**config.mk**
```make
export PLATFORM = asap7
export DESIGN_NAME = cdb_arbiter
export DESIGN_NICKNAME = d
export VERILOG_FILES = /design/src/rtl/cdb_pkg.sv /design/src/rtl/rr_arbiter.sv /design/src/rtl/cdb_arbiter.sv
export SDC_FILE = /design/constraint.sdc
export NUM_CORES = 1
export LEC_CHECK = 0
export BUFFER_PORTS_ARGS = -buffer_cell BUFx4_ASAP7_75t_R
export CELL_PAD_IN_SITES_DETAIL_PLACEMENT = 0
export CELL_PAD_IN_SITES_GLOBAL_PLACEMENT = 1
export CORE_MARGIN = 0.75
export CORE_UTILIZATION = 39
export CORNER = TC
export CTS_BUF_LIST = BUFx4_ASAP7_75t_R
export DETAILED_ROUTE_END_ITERATION = 8
export HOLD_SLACK_MARGIN = 8.0
export PLACE_DENSITY_LB_ADDON = 0.1
export SYNTH_ARGS = -nofsm -noshare
export SYNTH_HDL_FRONTEND = slang
export SYNTH_SLANG_ARGS = --single-unit
```
**constraint.sdc**
```tcl
# times in ps, capacitances in fF
create_clock -name clk_in -period 1350 [get_ports clk_in]
set_input_delay 202.5 -clock clk_in [delete_from_list [all_inputs] [get_ports clk_in]]
set_output_delay 202.5 -clock clk_in [all_outputs]
set_load 2 [all_outputs]
```
**src/rtl/cdb_pkg.sv**
```systemverilog
// ============================================================================
// Module      : cdb_pkg
// Description : Shared CDB types: FU identifiers, FU count, broadcast entry.
// Revision    : 1.0 - initial release
// ============================================================================
`default_nettype none

package cdb_pkg;

   typedef enum logic [2:0] {
      FU_ALU = 3'd0,
      FU_BR  = 3'd1,
      FU_MUL = 3'd2,
      FU_DIV = 3'd3,
      FU_MEM = 3'd4
   } fu_id_e;

   localparam int NUM_FU = 5;

   typedef struct packed {
      logic        valid;
      logic [31:0] data;
      logic [2:0]  rob_idx;
      fu_id_e      src;
   } cdb_entry_t;

   // Round-robin successor of the winning requester.
   function automatic int next_ptr(input int win, input int n);
      return (win >= n - 1) ? 0 : win + 1;
   endfunction

endpackage

`default_nettype wire

```
**src/rtl/rr_arbiter.sv**
```systemverilog
// ============================================================================
// Module      : rr_arbiter
// Description : Generic round-robin one-hot arbiter; search starts at i_ptr.
// Revision    : 1.0 - initial release
// ============================================================================
`default_nettype none

module rr_arbiter #(
   parameter int NUM_REQ = 5,
   parameter int IDX_W   = $clog2(NUM_REQ)
) (
   input  logic [NUM_REQ-1:0] i_req,
   input  logic [IDX_W-1:0]   i_ptr,
   input  logic               i_en,
   output logic [NUM_REQ-1:0] o_grant,
   output logic [IDX_W-1:0]   o_win_idx
);

   always_comb begin
      logic             found;
      logic [IDX_W-1:0] idx;
      o_grant   = '0;
      o_win_idx = '0;
      found     = 1'b0;
      idx       = '0;
      // Walk ptr, ptr+1 ... with wrap; the first valid requester wins.
      for (int k = 0; k < NUM_REQ; k++) begin
         idx = IDX_W'((int'(i_ptr) + k) % NUM_REQ);
         if (i_en && !found && i_req[idx]) begin
            found        = 1'b1;
            o_grant[idx] = 1'b1;
            o_win_idx    = idx;
         end
      end
   end

endmodule

`default_nettype wire

```
**src/rtl/cdb_arbiter.sv**
```systemverilog
// ============================================================================
// Module      : cdb_arbiter
// Description : Round-robin CDB arbiter with registered one-cycle broadcast.
//               Optional macro CDB_STALL_CNT_EN adds per-FU stall counters.
// Revision    : 1.0 - initial release
// ============================================================================
`default_nettype none

module cdb_arbiter
   import cdb_pkg::*;
#(
   parameter int NUM_REQ   = NUM_FU,
   parameter int DATA_W    = 32,
   parameter int ROB_IDX_W = 3
) (
   input  logic                           clk_in,
   input  logic                           rst_n_in,
   input  logic [NUM_REQ-1:0]             req_valid_in,
   input  logic [NUM_REQ*DATA_W-1:0]      req_data_in,
   input  logic [NUM_REQ*ROB_IDX_W-1:0]   req_rob_idx_in,
   output logic [NUM_REQ-1:0]             req_ready_out,
   input  logic                           flush_in,
   output logic                           cdb_valid_out,
   output logic [DATA_W-1:0]              cdb_data_out,
   output logic [ROB_IDX_W-1:0]           cdb_rob_idx_out,
   output logic [$clog2(NUM_REQ)-1:0]     cdb_src_out
`ifdef CDB_STALL_CNT_EN
   ,
   output logic [NUM_REQ*16-1:0]          stall_cnt_out
`endif
);

   localparam int SRC_W = $clog2(NUM_REQ);

   logic [SRC_W-1:0]     r_ptr;
   logic [SRC_W-1:0]     w_win_idx;
   logic [NUM_REQ-1:0]   w_grant;
   logic                 w_arb_en;
   logic                 w_xfer;
   logic [DATA_W-1:0]    w_win_data;
   logic [ROB_IDX_W-1:0] w_win_rob;

   logic                 r_cdb_valid;
   logic [DATA_W-1:0]    r_cdb_data;
   logic [ROB_IDX_W-1:0] r_cdb_rob;
   logic [SRC_W-1:0]     r_cdb_src;

   // Grants are suppressed while reset is held and during a flush.
   assign w_arb_en = rst_n_in & ~flush_in;

   rr_arbiter #(
      .NUM_REQ (NUM_REQ),
      .IDX_W   (SRC_W)
   ) u_rr_arbiter (
      .i_req     (req_valid_in),
      .i_ptr     (r_ptr),
      .i_en      (w_arb_en),
      .o_grant   (w_grant),
      .o_win_idx (w_win_idx)
   );

   assign req_ready_out = w_grant;
   assign w_xfer        = |w_grant;
   assign w_win_data    = req_data_in[w_win_idx*DATA_W +: DATA_W];
   assign w_win_rob     = req_rob_idx_in[w_win_idx*ROB_IDX_W +: ROB_IDX_W];

   always_ff @(posedge clk_in or negedge rst_n_in) begin
      if (!rst_n_in) begin
         r_ptr       <= '0;
         r_cdb_valid <= 1'b0;
         r_cdb_data  <= '0;
         r_cdb_rob   <= '0;
         r_cdb_src   <= '0;
      end else begin
         r_cdb_valid <= w_xfer;
         if (w_xfer) begin
            r_ptr      <= SRC_W'(next_ptr(int'(w_win_idx), NUM_REQ));
            r_cdb_data <= w_win_data;
            r_cdb_rob  <= w_win_rob;
            r_cdb_src  <= w_win_idx;
         end
      end
   end

   assign cdb_valid_out   = r_cdb_valid;
   assign cdb_data_out    = r_cdb_data;
   assign cdb_rob_idx_out = r_cdb_rob;
   assign cdb_src_out     = r_cdb_src;

`ifdef CDB_STALL_CNT_EN
   generate
      for (genvar i = 0; i < NUM_REQ; i++) begin : g_stall
         logic [15:0] r_cnt;
         always_ff @(posedge clk_in or negedge rst_n_in) begin
            if (!rst_n_in) begin
               r_cnt <= '0;
            end else if (req_valid_in[i] && !req_ready_out[i] && (r_cnt != 16'hFFFF)) begin
               r_cnt <= r_cnt + 16'd1;
            end
         end
         assign stall_cnt_out[i*16 +: 16] = r_cnt;
      end
   endgenerate
`endif

endmodule

`default_nettype wire
```
==> metrics.log, run 1 <==
[metrics] outcome: finished clean
[metrics] final clock period utilization by the worst path: 0.650
[metrics] most frequent standard cell in the layout excluding fill and tap cells: BUFx4
[metrics] clock sinks: 42
[metrics] placement row count: 46
[metrics] Min Hold Slack: 67.4 ps
[metrics] drt drc: 0
[metrics] worst slew margin relative to its limit: 0.179
[metrics] synthesis-stage register bit count: 42
[metrics] Power per Cell Area: 5830 nW/um^2
[metrics] overall overflow remaining after global route: 0
[metrics] switching pwr: 220 uW
[metrics] highest-count cells in the layout ignoring fill and taps: 231 x BUFx4, 96 x AND2x2, 74 x AO21x1
[metrics] vias post-DR: 6,409
[metrics] Internal Pwr Total: 292 uW
[metrics] total routed wirelength: 1.93 mm
[metrics] clock-pin slew on the worst setup and hold paths: 25 ps
[metrics] post-route antenna net violation count: 0
[metrics] min-delay worst type: reg -> reg
[metrics] synthesized cell area: 63.4 sq um
[metrics] number of global-route vias before repair: 6,285
[metrics] horizontal extent of the die: 14.2 um
[metrics] Max VDD drop: 2740 uV
[metrics] critical path data required time: 1148 ps
[metrics] Layout Utilization: 0.557
[metrics] detailed placement HPWL: 1.37 mm
[metrics] initial detailed-routing violation count: 196
[metrics] shortest period the worst path allows: 878 ps
[metrics] count of port buffers added during placement: 226
[metrics] DIE HEIGHT: 14.2 um
[metrics] switching share of power: 0.430
[metrics] CTS Hold Bufs: 0
[metrics] Num CTS Buffers: 5
[metrics] data arrival time of the critical path: 676 ps
[metrics] Max Clk Rate: 1140 MHz
[metrics] detailed-route vias per instance: 7.31
[metrics] kind of end point of the critical path: output pin
[metrics] clock share of power: 0.039
[metrics] placeable core region: 158 sq um
[metrics] number of nets in the final layout: 968
[metrics] routed length per instance: 2.20 um
[metrics] Setup Fix Bufs, Post-CTS: 0
[metrics] fraction of layout cells with a size suffix above 1: 0.515
[metrics] detailed-router iteration count before antenna repair: 4
[metrics] synthesized area per cell: 0.114 sq um
[metrics] clock root buffer: BUFx4
[metrics] area growth from synthesis to layout: 38.4%
[metrics] combinational share of power: 0.804
[metrics] Setup-failing EPs final: 0
[metrics] setup_tns: 0 ps
[metrics] count of inserted antenna diode cells: 0
[metrics] count of endpoints failing hold in the final timing report: 0
[metrics] setup repair after global routing missed its margin: no
[metrics] clock tree skew after final layout: 2.37 ps
[metrics] Longest Clk Path Bufs: 2
[metrics] total global-route track usage: 0.115
[metrics] kind of start point of the critical path: register
[metrics] biggest fanout along the worst timing path: 30
[metrics] Max-cap violations: 0
[metrics] worst slew pin tran: 263 ps
[metrics] leakage power: 74.9 nW
[metrics] max-slew violation count: 0
[metrics] Distinct cells, synth: 37
[metrics] yosys synthesis warning count: 1
[metrics] die area: 203 sq um
[metrics] starting utilization of the core area: 0.402
[metrics] share of power burned in registers: 0.157
[metrics] category of the critical setup timing path: reg -> out
[metrics] first-pass GRT wire length: 2.95 mm
[metrics] quantity of gates resized following cts: 0
[metrics] maximum number of pins on one net before global-route repair: 76
[metrics] Ports: 227
[metrics] power consumption: 511 uW
[metrics] TritonCTS clock tree: built
[metrics] routability congestion estimate: 0.552
[metrics] number of H-tree levels: 2
[metrics] share of synthesized area occupied by flip-flops and latches: 0.251
[metrics] clock latency at the later pin of the worst-skew pair: 58 ps
[metrics] synthesized instance count: 557
==> worst paths after layout <==
check / from / slack (ps) / to / depth (start not counted)
min: cdb_data_out[9]$_DFFE_PN0P_ / 67 / cdb_data_out[9]$_DFFE_PN0P_ / 2
max in group asynchronous: rst_n_in / 1156 / cdb_data_out[30]$_DFFE_PN0P_ / 1
min reg2reg: cdb_data_out[9]$_DFFE_PN0P_ / 67 / cdb_data_out[9]$_DFFE_PN0P_ / 2
max: r_ptr[1]$_DFFE_PN0P_ / 472 / req_ready_out[2] / 9
min in group asynchronous: rst_n_in / 156 / cdb_data_out[13]$_DFFE_PN0P_ / 1
max reg2reg: r_ptr[1]$_DFFE_PN0P_ / 539 / cdb_data_out[18]$_DFFE_PN0P_ / 11
==> area by class of cell <==
class	instances	area [sq um]
Tie cell	42	1.84
Tap cell	92	2.68
Clock inverter	2	0.131
Timing Repair Buffer	231	23.5
Clock buffer	5	0.510
Multi-Input combinational cell	414	40.9
Inverter	49	2.22
Sequential cell	42	15.9
Fill cell	919	69.9
==> through the flow <==
step	cell area (sq um)	cells	setup WS, ps
after floorplan	65.2	598	632
after global placement	87.1	870	545
after detailed placement	87.1	870	543
after CTS	87.7	877	481
after global routing	87.7	877	456
final	87.7	877	472
==> registers in the layout, indices dropped and copies added, names as in the netlist <==
register	flops
cdb_valid_out	1
cdb_rob_idx_out	3
r_ptr	3
cdb_src_out	3
cdb_data_out	32
==> power by group through the flow <==
stage / registers [mW] / clock network (mW) / logic, mW
floorplan: 0.0756 / 0 / 0.360
global placement: 0.0813 / 0 / 0.407
detailed placement: 0.0815 / 0 / 0.410
CTS: 0.0803 / 0.0204 / 0.411
global route: 0.0815 / 0.0215 / 0.430
finish: 0.0803 / 0.0201 / 0.411
==> cell families after synthesis <==
family / after synthesis / share of synthesized area
compound gates: 185 / 0.319
xor+xnor: 1 / 0.00253
fa+ha+maj: 1 / 0.00207
buf+inv: 100 / 0.103
flops: 42 / 0.251
other cells: 1 / 0.000690
simple gates: 227 / 0.322
==> critical path, cell delays in order (launching register included) <==
cell         delay [ps]
DFFASRHQNx1         137
INVx1                92
OA211x2              52
AO221x1              42
AO21x1               31
OR4x1                48
OR4x1                40
AND5x1               87
AND2x2               52
BUFx4                29
==> cells in the mapped netlist <==
cell type / count / area, sq um
OAI21x1: 2 / 0.233
AO21x1: 74 / 6.47
OA211x2: 4 / 0.467
AOI221x1: 5 / 1.02
AND5x1: 2 / 0.233
NOR2x1: 2 / 0.175
OAI22x1: 2 / 0.292
AO22x1: 1 / 0.131
OA31x2: 4 / 0.875
BUFx3: 10 / 0.875
TIEHIx1: 1 / 0.0437
AND3x1: 50 / 4.37
OR2x2: 3 / 0.262
DFFASRHQNx1: 42 / 15.9
NOR3x1: 2 / 0.321
OR4x1: 5 / 0.510
OR3x1: 43 / 3.76
AND2x2: 96 / 8.40
NAND3x1: 1 / 0.160
AOI21x1: 4 / 0.467
AND4x1: 8 / 0.816
INVx1: 46 / 2.01
AO32x1: 26 / 3.03
BUFx6f: 6 / 0.875
INVx2: 2 / 0.117
AND2x4: 1 / 0.146
AOI22x1: 1 / 0.146
INVx4: 1 / 0.0875
AO32x2: 9 / 1.18
XNOR2x2: 1 / 0.160
OA22x2: 2 / 0.292
OR5x1: 1 / 0.117
MAJx2: 1 / 0.131
NAND2x1: 13 / 1.14
BUFx2: 35 / 2.55
AO221x1: 9 / 1.31
OA21x2: 42 / 4.29
==> layer usage <==
layer	GRT usage	part of all wire	wire, um
M2	0.255	0.35	671
M5	0.0517	0.070	134
M3	0.216	0.44	855
M4	0.0407	0.14	265
M7	0	0	0
M6	0	0	0
No activity file was read; power rests on OpenSTA's default activity.
==> inputs of run 2 (changes only) <==
CORE_UTILIZATION = 37   (was 39)
clock period = 850 ps   (was 1350 ps; I/O delays follow)
==> metrics.log, run 2 (synthesis gave the netlist of run 1 again) <==
[metrics] post-route antenna net violation count: 0
[metrics] placeable core region: 169 sq um
[metrics] detailed placement HPWL: 1.41 mm
[metrics] count of inserted antenna diode cells: 0
[metrics] final clock period utilization by the worst path: 0.865
[metrics] count of port buffers added during placement: 226
[metrics] shortest period the worst path allows: 735 ps
[metrics] Power per Cell Area: 9200 nW/um^2
[metrics] setup repair after global routing missed its margin: no
[metrics] DIE HEIGHT: 14.6 um
[metrics] clock tree skew after final layout: 3.55 ps
[metrics] switching pwr: 348 uW
[metrics] Max-cap violations: 0
[metrics] maximum number of pins on one net before global-route repair: 82
[metrics] Critical Path Max Stage Delay: 114 ps
[metrics] clock-pin slew on the worst setup and hold paths: 26 ps
[metrics] initial detailed-routing violation count: 165
[metrics] count of endpoints failing hold in the final timing report: 0
[metrics] clock share of power: 0.041
[metrics] routed wl M3: 869 um
[metrics] detailed-router iteration count before antenna repair: 4
[metrics] filler instances: 946
[metrics] number of global-route vias before repair: 6,125
[metrics] routability congestion estimate: 0.594
[metrics] worst slew margin relative to its limit: 0.436
[metrics] fraction of layout cells with a size suffix above 1: 0.518
[metrics] area growth from synthesis to layout: 39.5%
[metrics] clock root buffer: BUFx4
[metrics] pre-CTS WS: 191 ps
[metrics] critical path data required time: 723 ps
[metrics] routed length per instance: 2.16 um
[metrics] slowest stage cell, crit path: DFFASRHQNx1
[metrics] switching share of power: 0.428
[metrics] Max VDD drop: 2470 uV
[metrics] clock latency at the later pin of the worst-skew pair: 58 ps
[metrics] setup_tns: 0 ps
[metrics] vias post-DR: 6,390
[metrics] clock sinks: 42
[metrics] total routed wirelength: 1.92 mm
[metrics] number of nets in the final layout: 973
[metrics] sum of routed wire segments on M2: 669 um
[metrics] Setup-failing EPs final: 0
[metrics] placement row count: 48
[metrics] CTS Hold Bufs: 0
[metrics] detailed-routed wire length on M4: 270 um
[metrics] power consumption: 813 uW
[metrics] min-delay worst type: reg -> reg
[metrics] Bufs and invs on worst path: 2
[metrics] total global-route track usage: 0.108
[metrics] overall overflow remaining after global route: 0
[metrics] max-slew violation count: 0
[metrics] most frequent standard cell in the layout excluding fill and tap cells: BUFx4
[metrics] critical path, cell by cell: INVx2 -> AND2x4 -> AO221x1 -> AO221x1 -> OR4x1 -> OR4x1 -> AND5x1 -> AND2x2 -> BUFx4
[metrics] TritonCTS clock tree: built
[metrics] detailed-route vias per instance: 7.20
[metrics] quantity of gates resized following cts: 0
[metrics] category of the critical setup timing path: reg -> out
[metrics] Ports: 227
[metrics] data arrival time of the critical path: 608 ps
[metrics] number of flip-flops in the largest register: 32
[metrics] worst slew pin tran: 180 ps
[metrics] Min Hold Slack: 67.1 ps
[metrics] kind of cell adding the most delay to the critical path: simple AND/OR/NAND/NOR gates
[metrics] number of H-tree levels: 2
[metrics] leakage power: 75.9 nW
[metrics] starting utilization of the core area: 0.374
[metrics] outcome: finished clean
[metrics] Num CTS Buffers: 5
[metrics] share of power burned in registers: 0.151
[metrics] biggest fanout along the worst timing path: 24
[metrics] horizontal extent of the die: 14.6 um
[metrics] die area: 213 sq um
[metrics] kind of end point of the critical path: output pin
[metrics] Max Clk Rate: 1360 MHz
[metrics] post-route worst setup slack: 115 ps
[metrics] drt drc: 0
[metrics] first-pass GRT wire length: 2.95 mm
[metrics] Longest Clk Path Bufs: 2
[metrics] Setup Fix Bufs, Post-CTS: 0
[metrics] kind of start point of the critical path: register
[metrics] combinational share of power: 0.808
[metrics] highest-count cells in the layout ignoring fill and taps: 232 x BUFx4, 96 x AND2x2, 74 x AO21x1
[metrics] Internal Pwr Total: 465 uW
-- run 2: layout make-up --
| cell class | count | area [sq um] | area share |
|---|---|---|---|
| clock inverter | 2 | 0.117 | 0.00132 |
| tie | 42 | 1.84 | 0.0208 |
| inverter | 49 | 2.22 | 0.0251 |
| multi-input combinational | 414 | 40.9 | 0.463 |
| timing repair buffer | 236 | 24.0 | 0.271 |
| tap | 96 | 2.80 | 0.0317 |
| sequential | 42 | 15.9 | 0.180 |
| clock buffer | 6 | 0.612 | 0.00693 |
-- run 2: worst paths after layout --
path | startpoint | end | slack (ps) | cells after the start
max | r_ptr[2]$_DFFE_PN0P_ | req_ready_out[2] | 115 | 9
min reg2reg | cdb_data_out[24]$_DFFE_PN0P_ | cdb_data_out[24]$_DFFE_PN0P_ | 67 | 2
max in group asynchronous | rst_n_in | r_ptr[2]$_DFFE_PN0P_ | 729 | 1
max reg2reg | r_ptr[2]$_DFFE_PN0P_ | cdb_data_out[5]$_DFFE_PN0P_ | 182 | 11
min | cdb_data_out[24]$_DFFE_PN0P_ | cdb_data_out[24]$_DFFE_PN0P_ | 67 | 2
min in group asynchronous | rst_n_in | cdb_data_out[7]$_DFFE_PN0P_ | 78 | 1
-- run 2: worst reg2reg max path: stages (launching register included) --
cell and delay (ps):
DFFASRHQNx1 114, INVx2 67, AND2x4 43, AO221x1 44, AO221x1 38, OR4x1 45, OR4x1 40, AND5x1 77
BUFx6f 65, AND2x2 71, OR3x1 28, AO32x1 30
-- run 2: metal layers --
layer,track usage,part of all wire
M7,0,0
M6,0,0
M5,0.0410,0.057
M2,0.241,0.35
M4,0.0422,0.14
M3,0.207,0.45
-- run 2: stage by stage --
step	area [sq um]	util	instances
after floorplan	65.2	-	598
after global placement	87.7	0.518	879
after detailed placement	87.7	0.518	879
after CTS	88.4	0.522	887
after global routing	88.4	0.522	887
final	88.4	0.522	887
-- run 2: power groups by stage --
stage	registers [mW]	logic, mW	clock network (mW)
after floorplan	0.120	0.571	0
after global placement	0.125	0.653	0
after detailed placement	0.125	0.657	0
after CTS	0.123	0.658	0.0340
after global routing	0.124	0.687	0.0360
final	0.123	0.657	0.0333
==> inputs of run 3 (changes only) <==
BUFFER_PORTS_ARGS = unset   (was -buffer_cell BUFx4_ASAP7_75t_R)
CORE_UTILIZATION = 48   (was 37)
CTS_CLUSTER_DIAMETER = 15   (was unset)
DONT_BUFFER_PORTS = 1   (was unset)
==> metrics.log, run 3 (synthesis gave the netlist of run 1 again) <==
[metrics] min-delay worst type: in -> async
[metrics] outcome: finished clean
[metrics] most frequent standard cell in the layout excluding fill and tap cells: AND2x2
[metrics] detailed-router iteration count before antenna repair: 3
[metrics] starting utilization of the core area: 0.488
[metrics] count of inserted antenna diode cells: 0
[metrics] slowest stage cell, crit path: DFFASRHQNx1
[metrics] final non-filler cell total: 648
[metrics] critical path, cell by cell: INVx2 -> AND2x4 -> AO221x1 -> AOI221x1 -> AND3x1 -> AND2x2 -> AOI221x1 -> INVx1
[metrics] clock tree skew after final layout: 4.17 ps
[metrics] horizontal extent of the die: 13.0 um
[metrics] total global-route track usage: 0.116
[metrics] Max Clk Rate: 1360 MHz
[metrics] highest-count cells in the layout ignoring fill and taps: 96 x AND2x2, 74 x AO21x1, 50 x AND3x1
[metrics] final clock period utilization by the worst path: 0.867
[metrics] routability congestion estimate: 0.582
[metrics] placement row count: 42
[metrics] clock-pin slew on the worst setup and hold paths: 29 ps
[metrics] kind of cell adding the most delay to the critical path: compound AO/OA/AOI/OAI gates
[metrics] Setup Fix Bufs, Post-CTS: 0
[metrics] critical path data required time: 723 ps
[metrics] maximum number of pins on one net before global-route repair: 59
[metrics] placeable core region: 130 sq um
[metrics] drt drc: 0
[metrics] CTS Hold Bufs: 0
[metrics] first-pass GRT wire length: 2.49 mm
[metrics] max-slew violation count: 0
[metrics] Ports: 227
[metrics] number of global-route vias before repair: 5,139
[metrics] total routed wirelength: 1.63 mm
[metrics] shortest period the worst path allows: 737 ps
[metrics] worst slew margin relative to its limit: 0.332
[metrics] count of endpoints failing hold in the final timing report: 0
[metrics] Setup-failing EPs final: 0
[metrics] fraction of layout cells with a size suffix above 1: 0.324
[metrics] clock sinks: 42
[metrics] TritonCTS clock tree: built
[metrics] vias post-DR: 5,418
[metrics] count of port buffers added during placement: 0
[metrics] detailed placement HPWL: 1.18 mm
[metrics] Min Hold Slack: 39.1 ps
[metrics] Max-cap violations: 0
[metrics] sum of routed wire segments on M2: 545 um
[metrics] setup repair after global routing missed its margin: no
[metrics] clock root buffer: BUFx4
[metrics] quantity of gates resized following cts: 0
[metrics] Bufs and invs on worst path: 2
[metrics] Longest Clk Path Bufs: 2
[metrics] number of H-tree levels: 2
[metrics] post-route antenna net violation count: 0
[metrics] initial detailed-routing violation count: 194
[metrics] setup_tns: 0 ps
[metrics] number of flip-flops in the largest register: 32
[metrics] detailed-route vias per instance: 8.36
[metrics] detailed-routed wire length on M4: 244 um
[metrics] biggest fanout along the worst timing path: 20
[metrics] worst slew pin tran: 214 ps
[metrics] data arrival time of the critical path: 609 ps
[metrics] DIE HEIGHT: 13.0 um
[metrics] number of nets in the final layout: 746
[metrics] critical path's most frequent cell: AOI221x1
[metrics] kind of start point of the critical path: register
[metrics] clock latency at the later pin of the worst-skew pair: 60 ps
[metrics] Num CTS Buffers: 5
[metrics] kind of end point of the critical path: output pin
[metrics] Critical Path Max Stage Delay: 115 ps
[metrics] overall overflow remaining after global route: 0
[metrics] cell total after placement: 640
[metrics] routed length per instance: 2.52 um
[metrics] die area: 169 sq um
[metrics] category of the critical setup timing path: reg -> out
[metrics] routed wl M3: 743 um
[metrics] area growth from synthesis to layout: 2.74%
==> run 3: cell type report <==
type                            instances  area [sq um]
Clock inverter                          3         0.496
Multi-Input combinational cell        414          40.9
Sequential cell                        42          15.9
Timing Repair Buffer                    9         0.787
Tap cell                               84          2.45
Fill cell                             731          64.7
Inverter                               49          2.22
Clock buffer                            5         0.510
Tie cell                               42          1.84
==> run 3: final timing paths <==
| check | slack [ps] | depth (start not counted) | to | start |
|---|---|---|---|---|
| worst max-delay path | 113 | 8 | req_ready_out[4] | r_ptr[2]$_DFFE_PN0P_ |
| worst min-delay path | 39 | 0 | cdb_data_out[13]$_DFFE_PN0P_ | rst_n_in |
| max in group asynchronous | 792 | 0 | cdb_data_out[26]$_DFFE_PN0P_ | rst_n_in |
| worst max register to register | 185 | 11 | cdb_data_out[7]$_DFFE_PN0P_ | r_ptr[2]$_DFFE_PN0P_ |
| worst min register to register | 77 | 2 | cdb_data_out[2]$_DFFE_PN0P_ | cdb_data_out[2]$_DFFE_PN0P_ |
| min in group clk_in | 77 | 2 | cdb_data_out[2]$_DFFE_PN0P_ | cdb_data_out[2]$_DFFE_PN0P_ |
==> run 3: through the flow <==
step                      cell area, sq um  worst slack [ps]   util
after floorplan                       65.2               282      -
after global placement                64.1               197  0.494
after detailed placement              64.1               188  0.494
after CTS                             65.1               115  0.502
after global routing                  65.1              82.5  0.502
final                                 65.1               113  0.502
==> run 3: per-layer routing <==
metal / share of wire / up-vias / track usage
M4: 0.15 / 137 / 0.0556
M2: 0.33 / 2810 / 0.248
M5: 0.061 / 2 / 0.0446
M3: 0.45 / 501 / 0.223
M1: - / 1968 / -
M7: 0 / - / 0
M6: 0 / 0 / 0
Power of run 3 is not shown: default switching activity piles up to over one toggle a cycle in this logic, so the estimate is an artifact.
